**src/rtl/dmem_arb_pkg.sv**
```systemverilog
// Shared types and constants for the data-memory arbiter.
// Pure declarations; no logic, no latency.
package dmem_arb_pkg;

    typedef enum logic {
        IDLE = 1'b0,
        BUSY = 1'b1
    } state_e;

    localparam logic ARB_FIXED = 1'b0;
    localparam logic ARB_RR    = 1'b1;

    localparam int WAIT_W = 4;

endpackage

```
**src/rtl/dmem_arbiter_if.sv**
```systemverilog
// Requester ports, memory pins and busy flag of the data-memory arbiter.
// The slave modport is the arbiter side; master is the requesters plus memory.
interface dmem_arbiter_if;

    logic        p0_req;
    logic        p0_we;
    logic [31:0] p0_addr;
    logic [31:0] p0_wdata;
    logic        p0_done;
    logic [31:0] p0_rdata;
    logic        p0_err;

    logic        p1_req;
    logic        p1_we;
    logic [31:0] p1_addr;
    logic [31:0] p1_wdata;
    logic        p1_done;
    logic [31:0] p1_rdata;
    logic        p1_err;

    logic [31:0] mem_addr;
    logic [31:0] mem_wdata;
    logic        mem_read;
    logic        mem_write;
    logic [31:0] mem_rdata;
    logic        busy;

    modport slave (
        input  p0_req, p0_we, p0_addr, p0_wdata,
        output p0_done, p0_rdata, p0_err,
        input  p1_req, p1_we, p1_addr, p1_wdata,
        output p1_done, p1_rdata, p1_err,
        output mem_addr, mem_wdata, mem_read, mem_write,
        input  mem_rdata,
        output busy
    );

    modport master (
        output p0_req, p0_we, p0_addr, p0_wdata,
        input  p0_done, p0_rdata, p0_err,
        output p1_req, p1_we, p1_addr, p1_wdata,
        input  p1_done, p1_rdata, p1_err,
        input  mem_addr, mem_wdata, mem_read, mem_write,
        output mem_rdata,
        input  busy
    );

endinterface

```
**src/rtl/dmem_arbiter_rr_arb2.sv**
```systemverilog
// Two-way combinational picker: fixed priority to port 0, or round-robin on ties.
// Zero latency; no backpressure of its own.
module rr_arb2
    import dmem_arb_pkg::*;
(
    input  logic [1:0] req,
    input  logic       last_grant,
    input  logic       mode,
    output logic       gnt_valid,
    output logic       gnt_id
);

    always_comb begin
        gnt_valid = |req;
        gnt_id    = 1'b0;
        if (req == 2'b10) begin
            gnt_id = 1'b1;
        end else if (req == 2'b11 && mode == ARB_RR) begin
            gnt_id = ~last_grant;
        end
    end

endmodule

```
**src/rtl/dmem_arbiter.sv**
```systemverilog
// Shares one single-ported data memory between two requesters, with wait states and range check.
// Accepted request completes WAIT_CYCLES+2 cycles later; a non-owner request waits pending.
module dmem_arbiter
    import dmem_arb_pkg::*;
#(
    parameter int WAIT_CYCLES = 1,
    parameter int MEM_WORDS   = 64,
    parameter int ARB_MODE    = 1
) (
    input  logic           clk,
    input  logic           reset,
    dmem_arbiter_if.slave  bus
);

    localparam logic [31:0]       ADDR_LIMIT = 32'(4 * MEM_WORDS);
    localparam logic [WAIT_W-1:0] WAIT_INIT  = WAIT_W'(WAIT_CYCLES);
    localparam logic              MODE       = 1'(ARB_MODE);

    state_e            state_q, state_d;
    logic              last_grant_q, last_grant_d;
    logic              owner_q, owner_d;
    logic              we_q, we_d;
    logic [31:0]       addr_q, addr_d;
    logic [31:0]       wdata_q, wdata_d;
    logic [WAIT_W-1:0] cnt_q, cnt_d;
    logic [1:0]        done_q, done_d;
    logic [1:0]        err_q, err_d;
    logic [1:0][31:0]  rdata_q, rdata_d;

    logic [1:0]  elig;
    logic        gnt_valid;
    logic        gnt_id;
    logic        sel_we;
    logic [31:0] sel_addr;
    logic [31:0] sel_wdata;

    // A port in its done cycle must not be re-accepted; its req still reflects the finished access.
    assign elig = {bus.p1_req, bus.p0_req} & ~done_q;

    rr_arb2 u_pick (
        .req        (elig),
        .last_grant (last_grant_q),
        .mode       (MODE),
        .gnt_valid  (gnt_valid),
        .gnt_id     (gnt_id)
    );

    assign sel_we    = gnt_id ? bus.p1_we    : bus.p0_we;
    assign sel_addr  = gnt_id ? bus.p1_addr  : bus.p0_addr;
    assign sel_wdata = gnt_id ? bus.p1_wdata : bus.p0_wdata;

    always_comb begin
        state_d      = state_q;
        last_grant_d = last_grant_q;
        owner_d      = owner_q;
        we_d         = we_q;
        addr_d       = addr_q;
        wdata_d      = wdata_q;
        cnt_d        = cnt_q;
        done_d       = '0;
        err_d        = err_q;
        rdata_d      = rdata_q;

        case (state_q)
            IDLE: begin
                if (gnt_valid) begin
                    last_grant_d = gnt_id;
                    if (sel_addr >= ADDR_LIMIT) begin
                        done_d[gnt_id]  = 1'b1;
                        err_d[gnt_id]   = 1'b1;
                        rdata_d[gnt_id] = '0;
                    end else begin
                        state_d = BUSY;
                        owner_d = gnt_id;
                        we_d    = sel_we;
                        addr_d  = sel_addr;
                        wdata_d = sel_wdata;
                        cnt_d   = WAIT_INIT;
                    end
                end
            end
            BUSY: begin
                if (cnt_q == '0) begin
                    state_d          = IDLE;
                    done_d[owner_q]  = 1'b1;
                    err_d[owner_q]   = 1'b0;
                    rdata_d[owner_q] = we_q ? 32'h0 : bus.mem_rdata;
                end else begin
                    cnt_d = cnt_q - WAIT_W'(1);
                end
            end
            default: state_d = IDLE;
        endcase
    end

    always_ff @(posedge clk or posedge reset) begin
        if (reset) begin
            state_q      <= IDLE;
            last_grant_q <= 1'b1;
            owner_q      <= 1'b0;
            we_q         <= 1'b0;
            addr_q       <= '0;
            wdata_q      <= '0;
            cnt_q        <= '0;
            done_q       <= '0;
            err_q        <= '0;
            rdata_q      <= '0;
        end else begin
            state_q      <= state_d;
            last_grant_q <= last_grant_d;
            owner_q      <= owner_d;
            we_q         <= we_d;
            addr_q       <= addr_d;
            wdata_q      <= wdata_d;
            cnt_q        <= cnt_d;
            done_q       <= done_d;
            err_q        <= err_d;
            rdata_q      <= rdata_d;
        end
    end

    // Memory strobes come straight from state so reset kills a pending write immediately.
    assign bus.busy      = (state_q == BUSY);
    assign bus.mem_addr  = bus.busy ? addr_q  : 32'h0;
    assign bus.mem_wdata = bus.busy ? wdata_q : 32'h0;
    assign bus.mem_read  = bus.busy && !we_q;
    assign bus.mem_write = bus.busy && we_q && (cnt_q == '0);

    assign bus.p0_done  = done_q[0];
    assign bus.p0_err   = err_q[0];
    assign bus.p0_rdata = rdata_q[0];
    assign bus.p1_done  = done_q[1];
    assign bus.p1_err   = err_q[1];
    assign bus.p1_rdata = rdata_q[1];

endmodule

```
**src/flat_wrapper.sv**
```systemverilog
// flat-port wrapper written by rule: the top's interface ports become plain ports
module dmem_arbiter_flat import dmem_arb_pkg::*;
#(
    parameter int WAIT_CYCLES = 1,
    parameter int MEM_WORDS   = 64,
    parameter int ARB_MODE    = 1
)
  (clk, reset, bus_p0_req, bus_p0_we, bus_p0_addr, bus_p0_wdata, bus_p0_done, bus_p0_rdata, bus_p0_err, bus_p1_req, bus_p1_we, bus_p1_addr, bus_p1_wdata, bus_p1_done, bus_p1_rdata, bus_p1_err, bus_mem_addr, bus_mem_wdata, bus_mem_read, bus_mem_write, bus_mem_rdata, bus_busy);
  dmem_arbiter_if bus_i ();
  input  logic clk;
  input  logic reset;
  input wire logic [$bits(bus_i.p0_req)-1:0] bus_p0_req;
  input wire logic [$bits(bus_i.p0_we)-1:0] bus_p0_we;
  input wire logic [$bits(bus_i.p0_addr)-1:0] bus_p0_addr;
  input wire logic [$bits(bus_i.p0_wdata)-1:0] bus_p0_wdata;
  output wire logic [$bits(bus_i.p0_done)-1:0] bus_p0_done;
  output wire logic [$bits(bus_i.p0_rdata)-1:0] bus_p0_rdata;
  output wire logic [$bits(bus_i.p0_err)-1:0] bus_p0_err;
  input wire logic [$bits(bus_i.p1_req)-1:0] bus_p1_req;
  input wire logic [$bits(bus_i.p1_we)-1:0] bus_p1_we;
  input wire logic [$bits(bus_i.p1_addr)-1:0] bus_p1_addr;
  input wire logic [$bits(bus_i.p1_wdata)-1:0] bus_p1_wdata;
  output wire logic [$bits(bus_i.p1_done)-1:0] bus_p1_done;
  output wire logic [$bits(bus_i.p1_rdata)-1:0] bus_p1_rdata;
  output wire logic [$bits(bus_i.p1_err)-1:0] bus_p1_err;
  output wire logic [$bits(bus_i.mem_addr)-1:0] bus_mem_addr;
  output wire logic [$bits(bus_i.mem_wdata)-1:0] bus_mem_wdata;
  output wire logic [$bits(bus_i.mem_read)-1:0] bus_mem_read;
  output wire logic [$bits(bus_i.mem_write)-1:0] bus_mem_write;
  input wire logic [$bits(bus_i.mem_rdata)-1:0] bus_mem_rdata;
  output wire logic [$bits(bus_i.busy)-1:0] bus_busy;
  assign bus_i.p0_req = bus_p0_req;
  assign bus_i.p0_we = bus_p0_we;
  assign bus_i.p0_addr = bus_p0_addr;
  assign bus_i.p0_wdata = bus_p0_wdata;
  assign bus_p0_done = bus_i.p0_done;
  assign bus_p0_rdata = bus_i.p0_rdata;
  assign bus_p0_err = bus_i.p0_err;
  assign bus_i.p1_req = bus_p1_req;
  assign bus_i.p1_we = bus_p1_we;
  assign bus_i.p1_addr = bus_p1_addr;
  assign bus_i.p1_wdata = bus_p1_wdata;
  assign bus_p1_done = bus_i.p1_done;
  assign bus_p1_rdata = bus_i.p1_rdata;
  assign bus_p1_err = bus_i.p1_err;
  assign bus_mem_addr = bus_i.mem_addr;
  assign bus_mem_wdata = bus_i.mem_wdata;
  assign bus_mem_read = bus_i.mem_read;
  assign bus_mem_write = bus_i.mem_write;
  assign bus_i.mem_rdata = bus_mem_rdata;
  assign bus_busy = bus_i.busy;
  dmem_arbiter #(.WAIT_CYCLES(WAIT_CYCLES), .MEM_WORDS(MEM_WORDS), .ARB_MODE(ARB_MODE)) u_core (.clk(clk), .reset(reset), .bus(bus_i));
endmodule
```
**config.mk**
```make
export PLATFORM = ihp-sg13g2
export DESIGN_NAME = dmem_arbiter_flat
export DESIGN_NICKNAME = d
export VERILOG_FILES = /design/src/rtl/dmem_arb_pkg.sv /design/src/rtl/dmem_arbiter_if.sv /design/src/rtl/dmem_arbiter_rr_arb2.sv /design/src/rtl/dmem_arbiter.sv /design/src/flat_wrapper.sv
export SDC_FILE = /design/constraint.sdc
export NUM_CORES = 1
export LEC_CHECK = 0
export BUFFER_PORTS_ARGS = -buffer_cell sg13g2_buf_2
export CAP_MARGIN = 20
export CORE_ASPECT_RATIO = 1.75
export CORE_MARGIN = 30
export CORE_UTILIZATION = 50
export CTS_CLUSTER_DIAMETER = 100
export CTS_CLUSTER_SIZE = 6
export DETAILED_ROUTE_END_ITERATION = 10
export PLACE_DENSITY = 0.8
export SLEW_MARGIN = 25
export SYNTH_ARGS = -nofsm -noshare
export SYNTH_HDL_FRONTEND = slang
export SYNTH_SLANG_ARGS = --single-unit
```
**constraint.sdc**
```tcl
create_clock -name clk -period 4.35 [get_ports clk]
set_input_delay 0.435 -clock clk [delete_from_list [all_inputs] [get_ports clk]]
set_output_delay 0.435 -clock clk [all_outputs]
set_load 0.03 [all_outputs]
```
Yosys cells after proc, flatten, opt, wreduce, memory -nomap -nowiden

Index checks and enable logic that the tools add are counted.
Widths: inputs -> output; s select.

Flip-flop bits (word level): 140

Add/sub/neg operators: 1
Magnitude comparators: 5
Equal/unequal tests: 7
Mux-type cells: 37
Bitwise gates (word level): 10
Reductions and logical operators: 12

Operators with widths:

| cell                | number |
|---|---|
| $mux 32             | 7 |
| $mux 64             | 3 |
| $pmux 64 s2         | 1 |
| $and 64x64->64      | 1 |
| $bwmux 64           | 1 |
| $demux 32 s1        | 2 |
| $not 64->64         | 1 |
| $ge 32x9->1 const B | 1 |
| $mux 2              | 6 |
| $mux 4              | 3 |
| $reduce_and 3->1    | 3 |
| $mux 1              | 8 |
| $pmux 2 s2          | 2 |
| $pmux 4 s2          | 1 |
| $ne 2x2->1 const B  | 3 |
| $logic_and 1x1->1   | 5 |
| $and 2x2->2         | 2 |
| $eq 2x2->1 const B  | 2 |
| $logic_not 4->1     | 1 |
| $lt 1x2->1 const B  | 2 |
| $ne 2x1->1 const B  | 2 |
| $not 2->2           | 2 |
| $sub 4x1->4 const B | 1 |
| $not 1->1           | 3 |
| other kinds (7)     | 9 |

Logic depth before layout (Yosys ltp)

Gate-level depths: netlist (run 1).

Word-level depth: 14
Mapped depth: 9
Gate-level depth less buffers: 5

Modules after synthesis

Synthesis (run 1) repeated with hierarchy kept, for this count alone.

Cells, all modules: 626
Area, all modules: 12418.3 µm²

By module, submodules not included:

| module       | instances | cells each | area each (µm²) |
|---|---|---|---|
| dmem_arbiter | 1         | 622        | 12380.2 |
| rr_arb2      | 1         | 4          | 38.1 |

Least setup slack after synthesis (run 1)

No wires, ideal clock.

Kind: input to register
Start point: input bus_p0_addr[26]
End point: register u_core.we_q
Library setup time: 0.119 ns
Data arrival time: 1.342 ns
Data required time: 4.231 ns
Slack: 2.889 ns
Stages: 8
Buffers on the path: 3
Path through: nor4_2 nand4_1 nor3_2 o21ai_1 buf_4 buf_8 buf_16 mux2_1

Longest elaborated chain between the ends: 4

RTL lines:

| item                       | line                | text |
|---|---|---|
| from (decl)                | flat_wrapper.sv:14  | `input wire logic [$bits(bus_i.p0_addr)-1:0] bus_p0_addr;` |
| $mux 32                    | dmem_arbiter.sv:49  | `assign sel_addr = gnt_id ? bus.p1_addr : bus.p0_addr;` |
| $ge 32x9->1                | dmem_arbiter.sv:68  | `if (sel_addr >= ADDR_LIMIT) begin` |
| $not 1->1 (no line)        | n/a                 |  |
| $reduce_and 3->1 (no line) | n/a                 |  |
| to (signal assigned)       | dmem_arbiter.sv:112 | `we_q <= we_d;` |
| to (decl)                  | dmem_arbiter.sv:22  | `logic we_q, we_d;` |

No other way between the ends.
A chain may end at the register's enable or synchronous reset.

Final worst setup path (run 1)

Start point: register u_core.done_q[1]
End point: register u_core.wdata_q[25]

Longest elaborated chain between the ends: 9
Elaborated cells between the ends (all ways): 12
Classes of those cells: order compare: 1; eq/ne: 2; mux: 4; bitwise: 3; reduce/logical: 2

RTL lines:

| item                       | line                       | text |
|---|---|---|
| from (decl)                | dmem_arbiter.sv:26         | `logic [1:0] done_q, done_d;` |
| from (signal assigned)     | dmem_arbiter.sv:116        | `done_q <= done_d;` |
| $not 2->2 (*)              | dmem_arbiter.sv:38         | `assign elig = {bus.p1_req, bus.p0_req} & ~done_q;` |
| $and 2x2->2 (*)            | dmem_arbiter.sv:38         |  |
| $eq 2x2->1                 | dmem_arbiter_rr_arb2.sv:18 | `end else if (req == 2'b11 && mode == ARB_RR) begin` |
| $mux 1                     | dmem_arbiter_rr_arb2.sv:18 |  |
| $mux 1                     | dmem_arbiter_rr_arb2.sv:16 | `if (req == 2'b10) begin` |
| $mux 32                    | dmem_arbiter.sv:49         |  |
| $ge 32x9->1                | dmem_arbiter.sv:68         |  |
| $not 1->1 (no line)        | n/a                        |  |
| $reduce_and 3->1 (no line) | n/a                        |  |
| to (signal assigned)       | dmem_arbiter.sv:114        | `wdata_q <= wdata_d;` |
| to (decl)                  | dmem_arbiter.sv:24         | `logic [31:0] wdata_q, wdata_d;` |

Mark *: on every way between the ends. The rest lies on a longest branch, timed or not.

==> results.cfg, run 1 <==
[sta]
setup_slack_ps = 2040
drv_fanout = 1
tightest_slew_ps = 428
finalSetupTns_ps = 0
fmax_mhz = 432
fin_crit_ps = 2310
finalMaxSlewViolations = 0
max_slew_margin_pct = 82.9
finalSetupViolCount = 0
clock_skew_ps = 8.33
finalCritPeriodShare_pct = 53.2
rsz0062_at_grt = false
hold_viol_final = 0

[finish]
fill_cells = 1110
nNetsFinal = 1168
finalNonFillerCells = 1012
area_growth_pct = 36.1
design_area_um2 = 16600
final_util_pct = 69.0
drive_gt1_share_pct = 35.1
num_antenna_cells = 0

[power]
clock_power_share_pct = 44.8
pwr-share-comb_pct = 5.2
intPower_mw = 2.94
p_sw_mw = 0.560
swShare_pct = 16.0
p_per_area_nw_per_um2 = 211
ir_worst_vdd_mv = 3.95
seqPwrFrac_pct = 50.0
leakage_nw = 597

[drt]
firstDrtPassIters = 5
wl_per_cell_um = 34.0
antenna_left = 0
vias = 5899
first_iter_violations = 198
finalWirelength_um = 34400
viasPerCell = 5.83
drt_drc_violations_left = 0

[clock_tree]
holdBufCountCts = 0
clkLatencyLatePin_ps = 370
cts_setup_buffers = 0
clk_path_buf_depth = 3
clock_sinks = 140
cts_buffers = 49
cts_root_buffer = buf_8
cts_tree = done
post_cts_resized = 0
ctsHtreeMaxLevel = 5
clk_pin_slew_ps = 20

[global_routing]
grt_max_degree = 17
grt_pass1_vias = 6185
grt_util_all_layers_pct = 9.64
grt-ovfl-total = 0
antenna_found_initial = 0
grt_pass1_wl_um = 49600

[placed_design]
port_buffers = 300
post-place-ws_ps = 1800
dp_hpwl_um = 28500
gp_congestion = 0.617
dpl-instance-area_um2 = 15000
dp.cells = 951

[synthesis]
yosys.area.top_type = dfrbpq_1
postSynthAreaPerCell_um2 = 19.7
synth-seq-cells = 140
ys_seq_area_share_pct = 56.4
synth_top_cells_by_count = dfrbpq_1, and2_1, mux2_1, nand2_1
ys_top_cells_by_area = dfrbpq_1, mux2_1, and2_1
yosys_warnings = 1
synth_top_area_share_pct = 56.4
syn_inst = 619
synth_area_um2 = 12200
synth_top_flop_cell = dfrbpq_1
synthDistinctLibCells = 26
yosysMostFrequentCell = dfrbpq_1
synth_fp_nets = 785

[outcome]
run_status = complete, but fails checks
violations = max-fanout violations

[die]
fp.dieW_um = 178
die_y_um = 266
fp-row-count = 54
core_um2 = 24000
taps = 0
pin_count = 301
dieArea_um2 = 47400
initial_core_util_pct = 50.7

[worst_setup_path]
crit_path_end_kind = flip-flop
cp_max_fo = 8
worst_setup_path_start_kind = flip-flop
worstPathArrival_ps = 2560
critPathKind = reg -> reg
worstPathRequired_ps = 4590

[hold_path]
hp-class = reg -> reg

[flow_run]
maxCapViolCount = 0
## layout by cell type, fill, tap and decap left out, types with 4 or more instances in the layout
| cell type | count |
|---|---|
| nand2_1 | 39 |
| buf_8 | 33 |
| a22oi_1 | 33 |
| a21o_1 | 35 |
| buf_16 | 16 |
| buf_2 | 300 |
| and2_1 | 122 |
| nor2b_1 | 35 |
| nor2_1 | 9 |
| inv_1 | 18 |
| nor4_1 | 9 |
| buf_1 | 78 |
| a21oi_1 | 9 |
| mux2_1 | 83 |
| o21ai_1 | 35 |
| dfrbpq_1 | 140 |
| or2_1 | 4 |
## critical path, stage by stage (launching register included)
cell and delay [ps]:
dfrbpq_1 190, nand2b_1 140, a21oi_1 370, nor3_2 140, o21ai_1 350, buf_1 260
buf_1 250, buf_1 270, mux2_1 220
## state kept, by name (all words and copies together), names as in the netlist
register and count:
u_core.bus.busy 1, u_core.addr_q 32, u_core.wdata_q 32, u_core.we_q 1, u_core.done_q 2, u_core.last_grant_q 1, u_core.bus.p1_rdata 32, u_core.bus.p0_rdata 32
u_core.owner_q 1, u_core.cnt_q 4, u_core.err_q 2
## per-layer routing
| metal | share of wire [%] | GRT usage [%] | vias up | wire, um |
|---|---|---|---|---|
| Metal1 | - | - | 3013 | - |
| Metal2 | 52 | 23.8 | 2798 | 18000 |
| Metal3 | 46 | 15.4 | 84 | 15800 |
| Metal4 | 1.6 | 0.237 | 4 | 561 |
| Metal5 | 0.017 | 0 | - | 6 |
## cells by family after synthesis
group / share of synthesized area (%)
buffers and inverters: 4.06
DFF: 56.4
AOI/OAI and AO/OA: 10.0
muxes: 12.4
and+or+nand+nor: 17.2
## through the flow
stage / hold WS [ps] / power, mW
finish: 267 / 3.50
global route: 275 / 3.58
CTS: 271 / 3.50
detailed placement: 263 / 1.94
global placement: 263 / 1.94
floorplan: 253 / 1.87
## path summary, 6_finish.rpt
path | start | endpoint | slack, ps | depth (start not counted)
min in group asynchronous | reset | u_core.bus.p1_rdata[24] | 400 | 2
max reg2reg | u_core.done_q[1] | u_core.wdata_q[25] | 2040 | 8
min reg2reg | u_core.addr_q[19] | u_core.addr_q[19] | 270 | 1
max in group asynchronous | reset | u_core.bus.p0_rdata[8] | 2980 | 6
min | u_core.addr_q[19] | u_core.addr_q[19] | 270 | 1
max | u_core.done_q[1] | u_core.wdata_q[25] | 2040 | 8
## power groups by stage
stage / combinational [mW] / clock [mW] / sequential, mW
after global routing: 0.195 / 1.64 / 1.75
after global placement: 0.177 / 0 / 1.76
after floorplan: 0.0957 / 0 / 1.77
final: 0.180 / 1.57 / 1.75
after CTS: 0.181 / 1.57 / 1.75
after detailed placement: 0.179 / 0 / 1.76
## layout make-up
type | instances | area [um^2] | area share [%]
repair buffers | 378 | 3290 | 19.8
inverters | 6 | 32.7 | 0.197
clock inverters | 12 | 65.3 | 0.394
flip-flops and latches | 140 | 6860 | 41.4
multi-input cells | 427 | 4820 | 29.1
clock buffers | 49 | 1500 | 9.08
Note: power is estimated with default switching activity, not from simulation.
==> run 2, diff against run 1 <==
--- a/config.mk
+++ b/config.mk
@@ -9,11 +9,11 @@
 export CAP_MARGIN = 20
 export CORE_ASPECT_RATIO = 1.75
 export CORE_MARGIN = 30
-export CORE_UTILIZATION = 50
+export CORE_UTILIZATION = 45
 export CTS_CLUSTER_DIAMETER = 100
 export CTS_CLUSTER_SIZE = 6
 export DETAILED_ROUTE_END_ITERATION = 10
-export PLACE_DENSITY = 0.8
+export PLACE_DENSITY = 0.75
 export SLEW_MARGIN = 25
 export SYNTH_ARGS = -nofsm -noshare
 export SYNTH_HDL_FRONTEND = slang
==> constraint.sdc (replaced) <==
create_clock -name clk -period 2.1 [get_ports clk]
set_input_delay 0.21 -clock clk [delete_from_list [all_inputs] [get_ports clk]]
set_output_delay 0.21 -clock clk [all_outputs]
set_load 0.03 [all_outputs]
==> run 2 against run 1 <==
  * The flow still finishes with violations (max-fanout violations)
  * Design area up 0.94%
  * Register-to-register slack worse by 1600 ps
  * Utilization down 6.3 points
  * Largest power group unchanged
==> results.cfg, run 2 (same netlist as run 1, synthesis figures left out) <==
[clock_tree]
post_cts_resized = 0
holdBufCountCts = 0
clk_pin_slew_ps = 20
clock_sinks = 140
cts_buffers = 49
clkLatencyLatePin_ps = 360
cts_setup_buffers = 0
clk_path_buf_depth = 3
cts_tree = done
ctsHtreeMaxLevel = 5
cts_root_buffer = buf_8

[drt]
wl_metal4_um = 721
finalWirelength_um = 33700
first_iter_violations = 261
wl_per_cell_um = 32.9
metal2_length_um = 18300
vias = 5881
firstDrtPassIters = 5
wl_metal3_um = 14700
viasPerCell = 5.73
drt_drc_violations_left = 0
antenna_left = 0

[sta]
finalSetupTns_ps = 0
finalMaxSlewViolations = 0
holdWs_ps = 126
finalSetupViolCount = 0
fin_crit_ps = 1930
finalCritPeriodShare_pct = 91.9
max_slew_margin_pct = 84.6
drv_fanout = 1
rsz0062_at_grt = false
clock_skew_ps = 9.50
setup_slack_ps = 171
fmax_mhz = 518
hold_viol_final = 0
tightest_slew_ps = 386

[finish]
nNetsFinal = 1182
design_area_um2 = 16700
finalNonFillerCells = 1026
drive_gt1_share_pct = 36.4
final_common_cell = buf_2
final_util_pct = 62.7
num_antenna_cells = 0
area_growth_pct = 37.4
fill_cells = 1335
final_cell_mix = buf_2, dfrbpq_1, and2_1, mux2_1, buf_1

[die]
fp.dieW_um = 184
initial_core_util_pct = 45.6
pin_count = 301
core_um2 = 26700
taps = 0
die_y_um = 278
fp-row-count = 57
dieArea_um2 = 51100

[power]
intPower_mw = 6.09
swShare_pct = 15.8
pwr-share-comb_pct = 5.3
power_mw = 7.23
p_sw_mw = 1.15
p_per_area_nw_per_um2 = 433
seqPwrFrac_pct = 50.1
leakage_nw = 757
clock_power_share_pct = 44.7
ir_worst_vdd_mv = 6.05

[outcome]
violations = max-fanout violations
run_status = complete, but fails checks

[global_routing]
grt_pass1_vias = 6153
grt-ovfl-total = 0
antenna_found_initial = 0
grt_max_degree = 17
grt_pass1_wl_um = 48200
grt_util_all_layers_pct = 8.63

[hold_path]
hp-class = in -> reg

[worst_setup_path]
critPathKind = reg -> out
path_cells = buf_2 > buf_1 > buf_1 > buf_1 > buf_1 > and2_1 > buf_2
critPathMostFrequentCell = buf_1
worstPathArrival_ps = 1720
cp_max_fo = 8
cpMaxStageDelayCell = dfrbpq_1
crit_path_max_incr_delay_ps = 260
worstPathRequired_ps = 1890
worst_setup_path_start_kind = flip-flop
crit_path_end_kind = output pin

[placed_design]
post-place-ws_ps = 412
dp_hpwl_um = 28300
port_buffers = 300
gp_congestion = 0.585
dpl-instance-area_um2 = 15200
dp.cells = 965

[flow_run]
maxCapViolCount = 0
-- run 2: cell types whose count changed in the layout (fill, tap and decap cells not counted) --
| cell | before | now |
|---|---|---|
| buf_1 | 78 | 75 |
| buf_2 | 300 | 313 |
| buf_4 | 0 | 4 |
| inv_1 | 18 | 17 |
| inv_2 | 0 | 1 |
-- run 2: path summary, 6_finish.rpt --
check	start	to	slack, ps	cells after the start
worst max-delay path	u_core.bus.busy	bus_mem_addr[30]	170	7
min in group asynchronous	reset	u_core.addr_q[5]	280	3
worst min register to register	u_core.addr_q[18]	u_core.addr_q[18]	270	1
worst max register to register	u_core.cnt_q[0]	u_core.bus.p0_rdata[24]	420	7
max in group asynchronous	reset	u_core.bus.p0_rdata[13]	1360	5
worst min-delay path	bus_p1_wdata[8]	u_core.wdata_q[8]	130	3
-- run 2: cell type report --
cell class	count	area (um^2)	area share, %
inverters	6	34.5	0.206
clock buffers	49	1500	9.00
multi-input cells	427	4820	28.8
flip-flops and latches	140	6860	41.0
repair buffers	392	3440	20.6
clock inverters	12	65.3	0.391
-- run 2: power groups by stage --
stage	clock network [mW]	logic [mW]	registers, mW
2_1_floorplan	0	0.198	3.66
3_3_place_gp	0	0.379	3.65
3_5_place_dp	0	0.380	3.65
4_1_cts	3.26	0.383	3.62
5_1_grt	3.39	0.412	3.62
6_report	3.23	0.382	3.62
-- run 2: critical path, delay by kind of cell (launching register included) --
kind          cells  cell delay, ps
simple gates      1             120
flops             1             260
buf+inv           6             970
-- run 2: per-layer routing --
metal	track usage, %	vias to the layer above	part of all wire (%)
Metal5	0	-	0
Metal4	0	0	2.1
Metal3	13.2	112	44
Metal2	22.2	2721	54
Metal1	-	3048	-
==> run 3, diff against run 2 <==
--- a/config.mk
+++ b/config.mk
@@ -7,9 +7,11 @@
 export LEC_CHECK = 0
 export BUFFER_PORTS_ARGS = -buffer_cell sg13g2_buf_2
 export CAP_MARGIN = 20
+export CELL_PAD_IN_SITES_DETAIL_PLACEMENT = 0
+export CELL_PAD_IN_SITES_GLOBAL_PLACEMENT = 1
 export CORE_ASPECT_RATIO = 1.75
 export CORE_MARGIN = 30
-export CORE_UTILIZATION = 45
+export CORE_UTILIZATION = 35
 export CTS_CLUSTER_DIAMETER = 100
 export CTS_CLUSTER_SIZE = 6
 export DETAILED_ROUTE_END_ITERATION = 10
==> run 3 against run 2 <==
  * The run still ends with max-fanout violations unresolved
  * Utilization decreased by 14 points
  * Sequential share of layout area about the same
  * Die area increased by 20%
  * Global-route usage decreased by 1.2 points
==> results.cfg, run 3 (same netlist as run 1, synthesis figures left out) <==
[drt]
metal2_length_um = 17700
wl_per_cell_um = 34.0
wl_metal3_um = 17000
drt_drc_violations_left = 0
firstDrtPassIters = 4
finalWirelength_um = 35000
antenna_left = 0
viasPerCell = 5.57
wl_metal4_um = 231
first_iter_violations = 207
vias = 5724

[die]
initial_core_util_pct = 35.2
core_um2 = 34600
die_y_um = 307
fp.dieW_um = 201
fp-row-count = 65
dieArea_um2 = 61600
taps = 0
pin_count = 301

[worst_setup_path]
cpMaxStageDelayCell = dfrbpq_1
r2r_cells = 7
critPathKind = reg -> out
rr_startpoint = u_core.done_q[1]
worst_setup_path_start_kind = flip-flop
path_cells = buf_1 > buf_1 > buf_1 > buf_1 > and2_1 > buf_2
worst-r2r-setup-slack_ps = 430
worstPathArrival_ps = 1590
cp_max_fo = 8
worstPathRequired_ps = 1890
critPathMostFrequentCell = buf_1
crit_path_end_kind = output pin
r2r_end = u_core.addr_q[3]
crit_path_max_incr_delay_ps = 250

[finish]
area_growth_pct = 37.3
finalNonFillerCells = 1027
final_common_cell = buf_2
num_antenna_cells = 0
nNetsFinal = 1183
final_cell_mix = buf_2, dfrbpq_1, and2_1, buf_1, mux2_1
drive_gt1_share_pct = 35.5

[power]
swShare_pct = 16.2
pwr-share-comb_pct = 5.3
p_per_area_nw_per_um2 = 435
p_sw_mw = 1.17
ir_worst_vdd_mv = 3.61
leakage_nw = 1230
clock_power_share_pct = 44.9
intPower_mw = 6.09
seqPwrFrac_pct = 49.8

[clock_tree]
clkLatencyLatePin_ps = 370
cts_tree = done
cts_setup_buffers = 0
cts_root_buffer = buf_8
clk_pin_slew_ps = 30
post_cts_resized = 0
holdBufCountCts = 0
cts_buffers = 49
ctsHtreeMaxLevel = 5
clk_path_buf_depth = 3
clock_sinks = 140

[sta]
clock_skew_ps = 7.50
max_slew_margin_pct = 80.3
fmax_mhz = 555
fin_crit_ps = 1800
drv_fanout = 1
rsz0062_at_grt = false
finalCritPeriodShare_pct = 85.8
finalSetupTns_ps = 0
hold_viol_final = 0
tightest_slew_ps = 493
finalSetupViolCount = 0
finalMaxSlewViolations = 0

[global_routing]
grt_pass1_wl_um = 49600
grt_util_all_layers_pct = 7.45
grt_max_degree = 17
grt-ovfl-total = 0
grt_pass1_vias = 6324
antenna_found_initial = 0

[outcome]
run_status = complete, but fails checks
violations = max-fanout violations

[hold_path]
hold_path_startpoint = bus_p1_wdata[8]
hp-class = in -> reg
whs_path_depth = 3
whs_endpoint = u_core.wdata_q[8]

[placed_design]
dp.cells = 966
gp_congestion = 0.641
port_buffers = 300
dp_hpwl_um = 29000

[flow_run]
maxCapViolCount = 0
==> run 3: cell count changes in the layout (fill, tap and decap cells not counted) <==
cell   before  now
buf_1      75   84
buf_2     313  306
buf_4       4    3
==> run 3: critical path, delay by kind of cell (launching register included) <==
kind	cells	cell delay, ps
buf+inv	5	860
flops	1	250
simple gates	1	120
==> run 3: final cells by class <==
cell class	count	area, um^2
flip-flops and latches	140	6860
fillers	2049	17800
clock buffers	49	1500
inverters	6	34.5
multi-input cells	427	4820
clock inverters	12	65.3
repair buffers	393	3430
==> run 3: per-stage QoR <==
stage | util [%] | instance area (um^2) | total power [mW] | hold WS, ps | setup WS [ps]
3_3_place_gp | 43.8 | 15100 | 4.04 | 263 | 305
5_1_grt | 48.3 | 16700 | 7.47 | 92.1 | 107
3_5_place_dp | 43.8 | 15100 | 4.03 | 263 | 252
4_1_cts | 48.3 | 16700 | 7.31 | 92.2 | 227
2_1_floorplan | - | 12200 | 3.86 | 253 | 461
6_report | 48.3 | 16700 | 7.26 | 123 | 297
==> run 3: worst max-delay path by stage <==
stage	startpoint	end	slack (ps)	cells past startpoint
after global routing	u_core.bus.busy	bus_mem_addr[21]	110	6
after detailed placement	bus_p1_addr[26]	u_core.addr_q[5]	250	8
after CTS	u_core.bus.busy	bus_mem_addr[19]	230	6
after global placement	bus_p1_addr[26]	u_core.addr_q[5]	310	8
after floorplan	reset	u_core.addr_q[0]	460	1
final	u_core.bus.busy	bus_mem_addr[19]	300	6
==> run 3: power groups by stage <==
stage,sequential [mW],clock (mW),combinational [mW]
2_1_floorplan,3.66,0,0.198
3_3_place_gp,3.65,0,0.386
3_5_place_dp,3.65,0,0.384
4_1_cts,3.62,3.30,0.388
5_1_grt,3.62,3.43,0.418
6_report,3.62,3.26,0.382
==> run 3: routing by layer <==
metal	up-vias	part of all wire [%]	GRT usage, %
Metal1	3041	-	-
Metal2	2651	51	17.6
Metal3	32	49	12.7
Metal4	0	0.66	0
Metal5	-	0	0
